`config.mk`:
```
export PLATFORM = ihp-sg13g2
export DESIGN_NAME = bus_arbiter
export DESIGN_NICKNAME = d
export VERILOG_FILES = /design/src/rtl/bus_arbiter_pkg.sv /design/src/rtl/arb_priority_picker.sv /design/src/rtl/bus_arbiter.sv
export SDC_FILE = /design/constraint.sdc
export NUM_CORES = 1
export LEC_CHECK = 0
export BUFFER_PORTS_ARGS = -buffer_cell sg13g2_buf_2
export CAP_MARGIN = 20
export CORE_AREA = 18 18 98 101
export DETAILED_ROUTE_END_ITERATION = 16
export DIE_AREA = 0 0 116 119
export PLACE_DENSITY = 0.75
export SETUP_SLACK_MARGIN = 0.2
export SLEW_MARGIN = 20
export SYNTH_ARGS = -nofsm -noshare
export SYNTH_HDL_FRONTEND = slang
export SYNTH_SLANG_ARGS = --single-unit
```
`constraint.sdc`:
```
create_clock -name clk -period 3.6 [get_ports clk]
set_input_delay 0 -clock clk [delete_from_list [all_inputs] [get_ports clk]]
set_output_delay 0 -clock clk [all_outputs]
set_load 0.05 [all_outputs]
```
`src/rtl/bus_arbiter_pkg.sv`:
```
// Shared types and default sizing for the bus arbiter.
package bus_arbiter_pkg;

  typedef enum logic [1:0] {
    IDLE = 2'd0,
    SSEL = 2'd1,
    BUSY = 2'd2
  } arb_state_t;

  localparam int unsigned M_NUM_DEFAULT     = 2;
  localparam int unsigned S_NUM_DEFAULT     = 3;
  localparam int unsigned SLAVE_LEN_DEFAULT = 2;

endpackage

```
`src/rtl/arb_priority_picker.sv`:
```
// Picks the first asserted request, scanning upward from ptr with wraparound.
module arb_priority_picker #(
  parameter int unsigned N  = 2,
  parameter int unsigned IW = 1
) (
  input  logic [N-1:0]  req,
  input  logic [IW-1:0] ptr,
  output logic [N-1:0]  grant,
  output logic [IW-1:0] idx,
  output logic          valid
);

  always_comb begin
    int unsigned j;
    logic [IW-1:0] cand;
    grant = '0;
    idx   = '0;
    valid = 1'b0;
    j     = 0;
    cand  = '0;
    for (int unsigned i = 0; i < N; i++) begin
      j    = (32'(ptr) + i) % N;
      cand = IW'(j);
      if (!valid && req[cand]) begin
        valid       = 1'b1;
        grant[cand] = 1'b1;
        idx         = cand;
      end
    end
  end

endmodule

```
`src/rtl/bus_arbiter.sv`:
```
// Multi-master bus arbiter: IDLE/SSEL/BUSY FSM with serial slave select, split resume and watchdog.
// Define ARB_ROUND_ROBIN_EN for rotating priority; otherwise priority is fixed with master 0 highest.
module bus_arbiter
  import bus_arbiter_pkg::*;
#(
  parameter int unsigned M_NUM     = M_NUM_DEFAULT,
  parameter int unsigned S_NUM     = S_NUM_DEFAULT,
  parameter int unsigned SLAVE_LEN = SLAVE_LEN_DEFAULT,
  parameter int unsigned TIMEOUT   = 4096
) (
  input  logic                     clk,
  input  logic                     reset,
  input  logic [M_NUM-1:0]         approval_request,
  input  logic [M_NUM-1:0]         tx_slave_select,
  input  logic [M_NUM-1:0]         trans_done,
  input  logic [S_NUM-1:0]         split_en,
  output logic [M_NUM-1:0]         approval_grant,
  output logic                     arbitor_busy,
  output logic                     bus_busy,
  output logic [S_NUM-1:0]         slave_sel,
  output logic [$clog2(M_NUM)-1:0] master_idx,
  output logic                     addr_err,
  output logic                     timeout
);

  localparam int unsigned IW = $clog2(M_NUM);
  localparam int unsigned BW = (SLAVE_LEN > 1) ? $clog2(SLAVE_LEN) : 1;
  localparam int unsigned TW = (TIMEOUT > 2) ? $clog2(TIMEOUT) : 1;

  arb_state_t           state;
  logic [M_NUM-1:0]     req_masked;
  logic [M_NUM-1:0]     pick_grant;
  logic [IW-1:0]        pick_idx;
  logic [IW-1:0]        pick_ptr;
  logic                 pick_valid;
  logic                 split_pending;
  logic [IW-1:0]        split_master;
  logic [S_NUM-1:0]     split_sel;
  logic [SLAVE_LEN-1:0] addr_sh;
  logic [SLAVE_LEN:0]   addr_cat;
  logic [SLAVE_LEN-1:0] addr_next;
  logic [S_NUM-1:0]     addr_onehot;
  logic                 addr_ok;
  logic [BW-1:0]        bit_cnt;
  logic [TW-1:0]        wd_cnt;
  logic                 resume;
  logic                 done_hit;
  logic                 split_hit;
  logic                 wd_hit;

  always_comb begin
    req_masked = approval_request;
    if (split_pending) req_masked[split_master] = 1'b0;
    resume    = split_pending && !(|(split_en & split_sel));
    addr_cat  = {addr_sh, tx_slave_select[master_idx]};
    addr_next = addr_cat[SLAVE_LEN-1:0];
    // Out-of-range addresses shift the one-hot bit off the top, leaving zero.
    addr_onehot = S_NUM'(1) << addr_next;
    addr_ok     = (|addr_onehot) && !(split_pending && (addr_onehot == split_sel));
    done_hit  = trans_done[master_idx];
    split_hit = !split_pending && (|(split_en & slave_sel));
    wd_hit    = (wd_cnt == TW'(TIMEOUT - 1));
  end

  arb_priority_picker #(
    .N  (M_NUM),
    .IW (IW)
  ) u_picker (
    .req   (req_masked),
    .ptr   (pick_ptr),
    .grant (pick_grant),
    .idx   (pick_idx),
    .valid (pick_valid)
  );

`ifdef ARB_ROUND_ROBIN_EN
  logic [IW-1:0] rr_ptr;
  logic [IW-1:0] last_idx;

  assign last_idx = resume ? split_master : pick_idx;

  always_ff @(posedge clk) begin
    if (reset) begin
      rr_ptr <= '0;
    end else if (state == IDLE && (resume || pick_valid)) begin
      rr_ptr <= (last_idx == IW'(M_NUM - 1)) ? '0 : last_idx + 1'b1;
    end
  end

  assign pick_ptr = rr_ptr;
`else
  assign pick_ptr = '0;
`endif

  always_ff @(posedge clk) begin
    if (reset) begin
      state          <= IDLE;
      approval_grant <= '0;
      arbitor_busy   <= 1'b0;
      bus_busy       <= 1'b0;
      slave_sel      <= '0;
      master_idx     <= '0;
      addr_err       <= 1'b0;
      timeout        <= 1'b0;
      split_pending  <= 1'b0;
      split_master   <= '0;
      split_sel      <= '0;
      addr_sh        <= '0;
      bit_cnt        <= '0;
      wd_cnt         <= '0;
    end else begin
      addr_err <= 1'b0;
      timeout  <= 1'b0;
      case (state)
        IDLE: begin
          if (resume) begin
            approval_grant               <= '0;
            approval_grant[split_master] <= 1'b1;
            master_idx                   <= split_master;
            slave_sel                    <= split_sel;
            split_pending                <= 1'b0;
            wd_cnt                       <= '0;
            arbitor_busy                 <= 1'b1;
            bus_busy                     <= 1'b1;
            state                        <= BUSY;
          end else if (pick_valid) begin
            approval_grant <= pick_grant;
            master_idx     <= pick_idx;
            addr_sh        <= '0;
            bit_cnt        <= '0;
            arbitor_busy   <= 1'b1;
            state          <= SSEL;
          end
        end
        SSEL: begin
          addr_sh <= addr_next;
          bit_cnt <= bit_cnt + 1'b1;
          if (bit_cnt == BW'(SLAVE_LEN - 1)) begin
            if (addr_ok) begin
              slave_sel <= addr_onehot;
              wd_cnt    <= '0;
              bus_busy  <= 1'b1;
              state     <= BUSY;
            end else begin
              approval_grant <= '0;
              addr_err       <= 1'b1;
              arbitor_busy   <= 1'b0;
              state          <= IDLE;
            end
          end
        end
        BUSY: begin
          wd_cnt <= wd_cnt + 1'b1;
          // trans_done outranks a split, which outranks the watchdog.
          if (done_hit || split_hit || wd_hit) begin
            approval_grant <= '0;
            slave_sel      <= '0;
            arbitor_busy   <= 1'b0;
            bus_busy       <= 1'b0;
            state          <= IDLE;
          end
          if (!done_hit && split_hit) begin
            split_pending <= 1'b1;
            split_master  <= master_idx;
            split_sel     <= slave_sel;
          end
          if (!done_hit && !split_hit && wd_hit) timeout <= 1'b1;
        end
        default: state <= IDLE;
      endcase
    end
  end

endmodule

```
# After elaboration in Yosys (flattened, before gate mapping)
# Index checks and enable logic that the tools add are counted.
# op_classes
addsub,2
order_cmp,3
n_eq_ne,13
shift,1
n_mux,55
bitwise_logic,7
reduce_logical,35
# ops
operator,n
12-bit two-way mux,3
12-bit case mux with 3 select lines,1
1-bit two-way mux,27
2-bit two-way mux,11
"2-bit != test, second input constant",8
"12-bit by 1-bit adder with 12-bit output, second input constant",1
"12-bit equality test, second input constant",1
3-bit two-way mux,4
2-bit case mux with 3 select lines,2
3-bit OR reduction,4
5-bit AND reduction,2
1-bit logical AND,9
3-bit case mux with 3 select lines,1
3-bit AND reduction,3
3-bit bitwise AND,2
1-bit logical NOT,6
1-bit case mux with 2 select lines,3
1-bit case mux with 3 select lines,2
2-bit nonzero test,3
"1-bit by 2-bit < comparator with 1-bit output, second input constant",2
2-bit AND reduction,2
4-bit AND reduction,1
3-bit equality test,1
"3-bit != test, second input constant",1
other kinds (13),16
# word_totals
regBits,31
elab_cells,130

# Longest topological paths before layout
# Gate-level depths: netlist of the first run.
# logic_depth
ltp_word,14
ltp_mapped,8

# Hierarchy
# From an unflattened synthesis of the first run, not the netlist that was laid out.
# hier_totals
hier_cells,233
area_unflattened_um2,3554.1
# by_module_without_submodules
mod,instances,cells_each,area_per_inst_um2,seq_area_each_um2
bus_arbiter,1,227,3505.2,1518.7
arb_priority_picker,1,6,49.0,0.0

# Worst setup path before layout of the first run
# OpenSTA, ideal clock, no wires.
# synth_timing
path_kind,reg-to-reg
from,register master_idx
to,register slave_sel[2]
arrival_ns,1.278
slack_ns,2.196
path_stages_with_launch,8
n_path_buf,2
cell_sequence,dfrbpq_1 -> mux2_2 -> buf_2 -> a221oi_1 -> o21ai_1 -> buf_4 -> or3_1 -> a21oi_1
# synth_via
elab_chain_len,9
# synth_lines
item,line_no,text
"start, declared",bus_arbiter.sv:21,"output logic [$clog2(M_NUM)-1:0] master_idx,"
"start signal, assigned",bus_arbiter.sv:119,master_idx <= split_master;
"start signal, assigned",bus_arbiter.sv:128,master_idx <= pick_idx;
1-bit two-way mux (implied by the code) (2 in series),bus_arbiter.sv:55,"addr_cat = {addr_sh, tx_slave_select[master_idx]};"
1-bit by 2-bit left shift with 3-bit output,bus_arbiter.sv:58,addr_onehot = S_NUM'(1) << addr_next;
3-bit equality test,bus_arbiter.sv:59,addr_ok = (|addr_onehot) && !(split_pending && (addr_onehot == split_sel));
1-bit logical AND,bus_arbiter.sv:59,
1-bit logical NOT,bus_arbiter.sv:59,
1-bit logical AND,bus_arbiter.sv:59,
2-bit != test (no line),-,
5-bit AND reduction (no line),-,
"end signal, assigned",bus_arbiter.sv:120,slave_sel <= split_sel;
"end signal, assigned",bus_arbiter.sv:140,slave_sel <= addr_onehot;
"end, declared",bus_arbiter.sv:20,"output logic [S_NUM-1:0] slave_sel,"
# Parallel ways exist; a longest one is shown, timed or not. The select of a mux whose other input is x is not followed.
# A chain may end at the register's enable or synchronous reset.

# Final worst setup path of the first run
# layout_timing
from,register master_idx
to,register wd_cnt[2]
# layout_via
elab_chain_len,9
# layout_lines
item,line_no,text
1-bit two-way mux (implied by the code) * (2 in series),bus_arbiter.sv:55,
1-bit by 2-bit left shift with 3-bit output *,bus_arbiter.sv:58,
3-bit equality test,bus_arbiter.sv:59,
1-bit logical AND,bus_arbiter.sv:59,
1-bit logical NOT,bus_arbiter.sv:59,
1-bit logical AND *,bus_arbiter.sv:59,
2-bit != test (no line) *,-,
4-bit AND reduction (no line) *,-,
"end signal, assigned",bus_arbiter.sv:153,wd_cnt <= wd_cnt + 1'b1;
"end, declared",bus_arbiter.sv:45,logic [TW-1:0] wd_cnt;
# Every way passes the cells marked *; elsewhere a longest branch is shown, timed or not. The select of a mux whose other input is x is not followed.

==> flow_metrics.py, run 1 <==
metrics = {
    "routing": {
        "routedWlPerCell_um": 20.6,
        "dr.pass1.iters": 4,
        "drt_iter0_markers": 92,
        "vias": 1740,
        "wl_metal2_mm": 3.14,
        "via_per_inst": 6.00,
        "route.metal3.wl_mm": 2.66,
        "postRouteAntennaNets": 0,
        "wl_mm": 5.96,
        "drc_errors": 0,
        "wl_metal4_um": 161,
        "top_layer_used": "Metal4",
    },
    "floorplan": {
        "tap_cells": 0,
        "die_area_um2": 13800,
        "floorplan.initialDensity": 0.531,
        "die_height_um": 119,
        "rows": 21,
        "die_w_um": 116,
        "core_um2": 6330,
        "ioPinCount": 21,
    },
    "setup_path": {
        "endpoint_kind": "flip-flop",
        "startpoint_type": "flip-flop",
        "slowest_delay_ns": 0.24,
        "crit_path_max_fanout": 8,
        "cp_num_buf_inv": 3,
        "critPathMostFrequentCell": "buf_1",
        "path_delay_family": "buffers and inverters",
        "path_class": "reg2reg",
        "cp.required_ns": 3.69,
        "cp.arrival_ns": 1.87,
        "critPathSlowestCell": "mux2_2",
        "crit_chain": "mux2_2 -> buf_1 -> nor3_1 -> a221oi_1 -> o21ai_1 -> buf_1 -> buf_1 -> or3_1 -> a21oi_1",
    },
    "logic_synthesis": {
        "syn_inst": 227,
        "ys_seq_area_frac": 0.452,
        "synth_ff_type": "dfrbpq_1",
        "synth_cell_type_count": 29,
        "ys_seq_elements": 31,
        "ys_warn_count": 1,
        "synth_area_per_cell_um2": 14.8,
        "syn_area_um2": 3360,
    },
    "sta": {
        "relSlewSlack": 0.861,
        "clock_skew_ns": 0.00832,
        "timing.fmax_mhz": 564,
        "drv_slew": 0,
        "setup_viol": 0,
        "drv_fanout": 0,
        "final.setup.tns_ns": 0,
        "finalCritPeriodShare": 0.492,
        "rsz0062_at_grt": "false",
        "finalCriticalPeriod_ns": 1.77,
        "final_hold_viol_count": 0,
        "finalWorstSetupSlack_ns": 1.83,
        "worstMarginPinSlew_ns": 0.349,
    },
    "place": {
        "hpwl_mm": 4.67,
        "io_buffers": 20,
        "place_ws_ns": 1.84,
        "gp_congestion": 0.483,
    },
    "final_layout": {
        "drive_gt1_frac": 0.110,
        "final_core_util": 0.615,
        "synthToLayoutAreaGrowth_pct": 15.8,
        "final_nets": 302,
        "antennaDiodeCount": 0,
    },
    "grt": {
        "grt_pass1_vias": 1761,
        "grt_pass1_wl_mm": 9.98,
        "grt_max_degree": 9,
        "antenna_found_initial": 0,
        "grt_overflow": 0,
        "track_usage": 0.0640,
    },
    "clocking": {
        "numCtsBuffers": 9,
        "clock-sinks": 31,
        "htreeDepth": 3,
        "cts_buffer_depth": 2,
        "cts.clk_slew.worst_paths_ns": 0.04,
        "ctsResizeCount": 0,
        "clock-root-buffer": "buf_4",
        "clk_latency_ns": 0.22,
        "cts_tree": "built",
    },
    "run_status": {
        "status": "complete, no violations",
    },
    "min_path": {
        "min_path_type": "in2reg",
    },
    "power_and_ir_drop": {
        "power.density_nw_per_um2": 187,
        "vdd_ir_drop_max_v": 0.00190,
        "cellLeakagePower_nw": 160,
    },
    "flow_run": {
        "max_cap_violations": 0,
    },
}
==> logic make-up after synthesis <==
group                  count (synthesis)  share of synthesized area
buffers and inverters                 24                     0.0556
XOR/XNOR                               1                    0.00432
AND/OR/NAND/NOR                      100                      0.281
AO/OA/AOI/OAI                         67                      0.187
other                                  1                    0.00216
multiplexers                           3                     0.0167
flip-flops                            31                      0.452
==> area by class of cell <==
| type | count | area (um^2) |
|---|---|---|
| fill | 375 | 2440 |
| multi-input combinational | 171 | 1650 |
| sequential | 31 | 1520 |
| timing repair buffer | 34 | 292 |
| tie | 31 | 225 |
| clock buffer | 9 | 131 |
| inverter | 13 | 70.8 |
| clock inverter | 1 | 5.44 |
==> path summary, 6_finish.rpt <==
kind,startpoint,endpoint,slack (ns),depth (start not counted)
worst max-delay path,master_idx,wd_cnt[2],1.83,9
worst min-delay path,approval_request[1],approval_grant[1],0.08,5
worst max register to register,master_idx,wd_cnt[2],1.83,9
worst min register to register,state[0],addr_err,0.29,1
==> layout by cell type (no fill, tap or decap), types with 4 or more instances in the layout <==
master / instances
buf_1: 13
nor2b_1: 5
nand4_1: 7
nand3_1: 9
inv_1: 14
or3_1: 16
tiehi: 31
nor3_1: 6
buf_2: 20
buf_4: 9
o21ai_1: 28
nor2_1: 17
or2_1: 4
dfrbpq_1: 31
nand2_1: 22
a22oi_1: 6
a21oi_1: 31
==> tightest hold or removal path, delay by kind of cell <==
kind / cells / cell delay [ns]
buffers and inverters: 2 / 0.10
AOI/OAI and AO/OA: 2 / 0.12
and+or+nand+nor: 1 / 0.05
==> per-layer routing <==
metal | GRT usage | up-vias
Metal5 | 0 | -
Metal4 | 0.00211 | 0
Metal3 | 0.0971 | 30
Metal2 | 0.168 | 782
Metal1 | - | 928
==> where the power goes <==
part,switching (mW),internal (mW)
clock network,0.0807,0.0920
logic,0.0496,0.0232
registers,0.00468,0.477
==> cells in the mapped netlist (4+ instances only) <==
library cell / n / area, um^2
nor3_1: 6 / 54.4
buf_2: 4 / 36.3
a22oi_1: 6 / 65.1
dfrbpq_1: 31 / 1520
or2_1: 4 / 36.3
nor2_1: 17 / 123
nand3_1: 9 / 81.6
nand4_1: 7 / 76.2
nor2b_1: 5 / 45.4
or3_1: 16 / 203
inv_1: 13 / 70.8
o21ai_1: 28 / 254
buf_4: 4 / 58.1
a21oi_1: 31 / 281
nand2_1: 22 / 160
==> through the flow <==
stage	power, mW	cell area (um^2)	std cells	hold slack [ns]
6_report	0.727	3890	290	0.0824
5_1_grt	0.757	3890	290	0.0940
4_1_cts	0.733	3890	290	0.0729
3_5_place_dp	0.558	3740	279	0.172
3_3_place_gp	0.557	3740	279	0.160
2_1_floorplan	0.540	3580	257	0.203
==> state kept, by name, summed over array words and instances (netlist names) <==
register        flops
wd_cnt             12
slave_sel           3
split_sel           3
approval_grant      2
state               2
addr_err            1
addr_sh             1
arbitor_busy        1
bit_cnt             1
bus_busy            1
master_idx          1
split_master        1
split_pending       1
timeout             1
==> timing repair <==
| action | in CTS | in global routing |
|---|---|---|
| hold buffers | 1 | 0 |
| setup buffers | 0 | 0 |
| endpoints found under the hold margin | 3 | 0 |
(Power assumes the default switching activity.)
==> inputs of run 2 (changes only) <==
==> constraint.sdc (replaced) <==
create_clock -name clk -period 1.8 [get_ports clk]
set_input_delay 0 -clock clk [delete_from_list [all_inputs] [get_ports clk]]
set_output_delay 0 -clock clk [all_outputs]
set_load 0.05 [all_outputs]
==> flow_metrics.py, run 2 (synthesized netlist as in run 1, its figures left out) <==
metrics = {
    "place": {
        "dp.cells": 282,
        "place_ws_ns": 0.263,
        "hpwl_mm": 4.68,
        "post_dp_cell_area_um2": 3760,
        "gp_congestion": 0.483,
        "io_buffers": 20,
    },
    "power_and_ir_drop": {
        "vdd_ir_drop_max_v": 0.00250,
        "finalPower_mw": 1.46,
        "cellLeakagePower_nw": 163,
        "power.density_nw_per_um2": 368,
    },
    "sta": {
        "final_hold_viol_count": 0,
        "drv_fanout": 0,
        "whs_ns": 0.0821,
        "clock_skew_ns": 0.00801,
        "relSlewSlack": 0.880,
        "rsz0062_at_grt": "false",
        "timing.fmax_mhz": 662,
        "finalCriticalPeriod_ns": 1.51,
        "drv_slew": 0,
        "finalCritPeriodShare": 0.840,
        "worstMarginPinSlew_ns": 0.301,
        "final.setup.tns_ns": 0,
        "setup_viol": 0,
        "finalWorstSetupSlack_ns": 0.289,
    },
    "routing": {
        "postRouteAntennaNets": 0,
        "drc_errors": 0,
        "dr.pass1.iters": 4,
        "vias": 1804,
        "drt_iter0_markers": 147,
        "routedWlPerCell_um": 20.3,
        "wl_mm": 6.12,
        "via_per_inst": 5.99,
    },
    "clocking": {
        "clk_latency_ns": 0.22,
        "htreeDepth": 3,
        "clock-sinks": 31,
        "cts_tree": "built",
        "clock-root-buffer": "buf_4",
        "cts.clk_slew.worst_paths_ns": 0.04,
        "numCtsBuffers": 9,
        "cts_buffer_depth": 2,
    },
    "floorplan": {
        "core_um2": 6330,
        "tap_cells": 0,
        "ioPinCount": 21,
        "die_height_um": 119,
        "die_area_um2": 13800,
        "rows": 21,
        "floorplan.initialDensity": 0.531,
        "die_w_um": 116,
    },
    "final_layout": {
        "antennaDiodeCount": 0,
        "mostFrequentLayoutCells": "a21oi_1 (31), tiehi (31), dfrbpq_1 (30), o21ai_1 (28), buf_2 (23)",
        "num-fill-cells": 338,
        "largest_registers": "wd_cnt: 12 flops, slave_sel: 3 flops, split_sel: 3 flops",
        "synthToLayoutAreaGrowth_pct": 18.4,
        "fin_area_um2": 3980,
        "final_nets": 313,
        "final_core_util": 0.629,
        "fin_cells": 301,
        "regMostFlops": "wd_cnt",
        "drive_gt1_frac": 0.120,
        "largest_reg_flops": 12,
    },
    "setup_path": {
        "startpoint_type": "flip-flop",
        "cp.required_ns": 1.89,
        "endpoint_kind": "flip-flop",
        "cp.arrival_ns": 1.60,
        "crit_path_max_fanout": 6,
        "path_class": "reg2reg",
    },
    "run_status": {
        "status": "complete, no violations",
    },
    "min_path": {
        "min_path_type": "in2reg",
    },
    "grt": {
        "grt_pass1_wl_mm": 9.97,
        "track_usage": 0.0640,
        "grt_pass1_vias": 1699,
        "grt_max_degree": 9,
        "grt_overflow": 0,
        "antenna_found_initial": 0,
    },
    "flow_run": {
        "max_cap_violations": 0,
    },
}
==> run 2: final timing paths <==
path                       end                 from  slack [ns]  cells after the start
max                  wd_cnt[7]           master_idx        0.29                      8
min          approval_grant[1]  approval_request[1]        0.08                      5
max reg2reg          wd_cnt[7]           master_idx        0.29                      8
min reg2reg  approval_grant[1]    approval_grant[1]        0.30                      2
==> run 2: what timing repair did <==
action / 4_1_cts / 5_1_grt
endpoints found under the setup margin: 0 / 15
setup buffers: 0 / 8
hold buffers: 1 / 0
hold endpoints to repair: 4 / 0
resized for setup: 0 / 4
==> run 2: layout make-up <==
class                      instances  area (um^2)  area share
multi-input combinational        171         1650       0.414
inverter                          13         70.8      0.0178
sequential                        31         1520       0.382
clock buffer                       9          131      0.0329
timing repair buffer              45          377      0.0949
clock inverter                     1         5.44     0.00137
tie                               31          225      0.0566
==> run 2: power by group <==
group / switching, mW / internal (mW)
registers: 0.0116 / 0.955
clock network: 0.160 / 0.184
logic: 0.100 / 0.0541
==> run 2: routing by layer <==
metal	vias to the layer above	share of wire	wire (um)	track usage
Metal4	0	0.045	273	0
Metal2	795	0.52	3190	0.174
Metal5	-	0	0	0
Metal1	956	-	-	-
Metal3	53	0.43	2660	0.0938
==> run 2: critical path, cell delays in order, from the launching register on <==
cell	delay (ns)
dfrbpq_2	0.21
mux2_2	0.22
buf_1	0.13
a221oi_1	0.19
o21ai_1	0.17
buf_1	0.11
buf_1	0.11
or3_1	0.16
a21oi_1	0.08
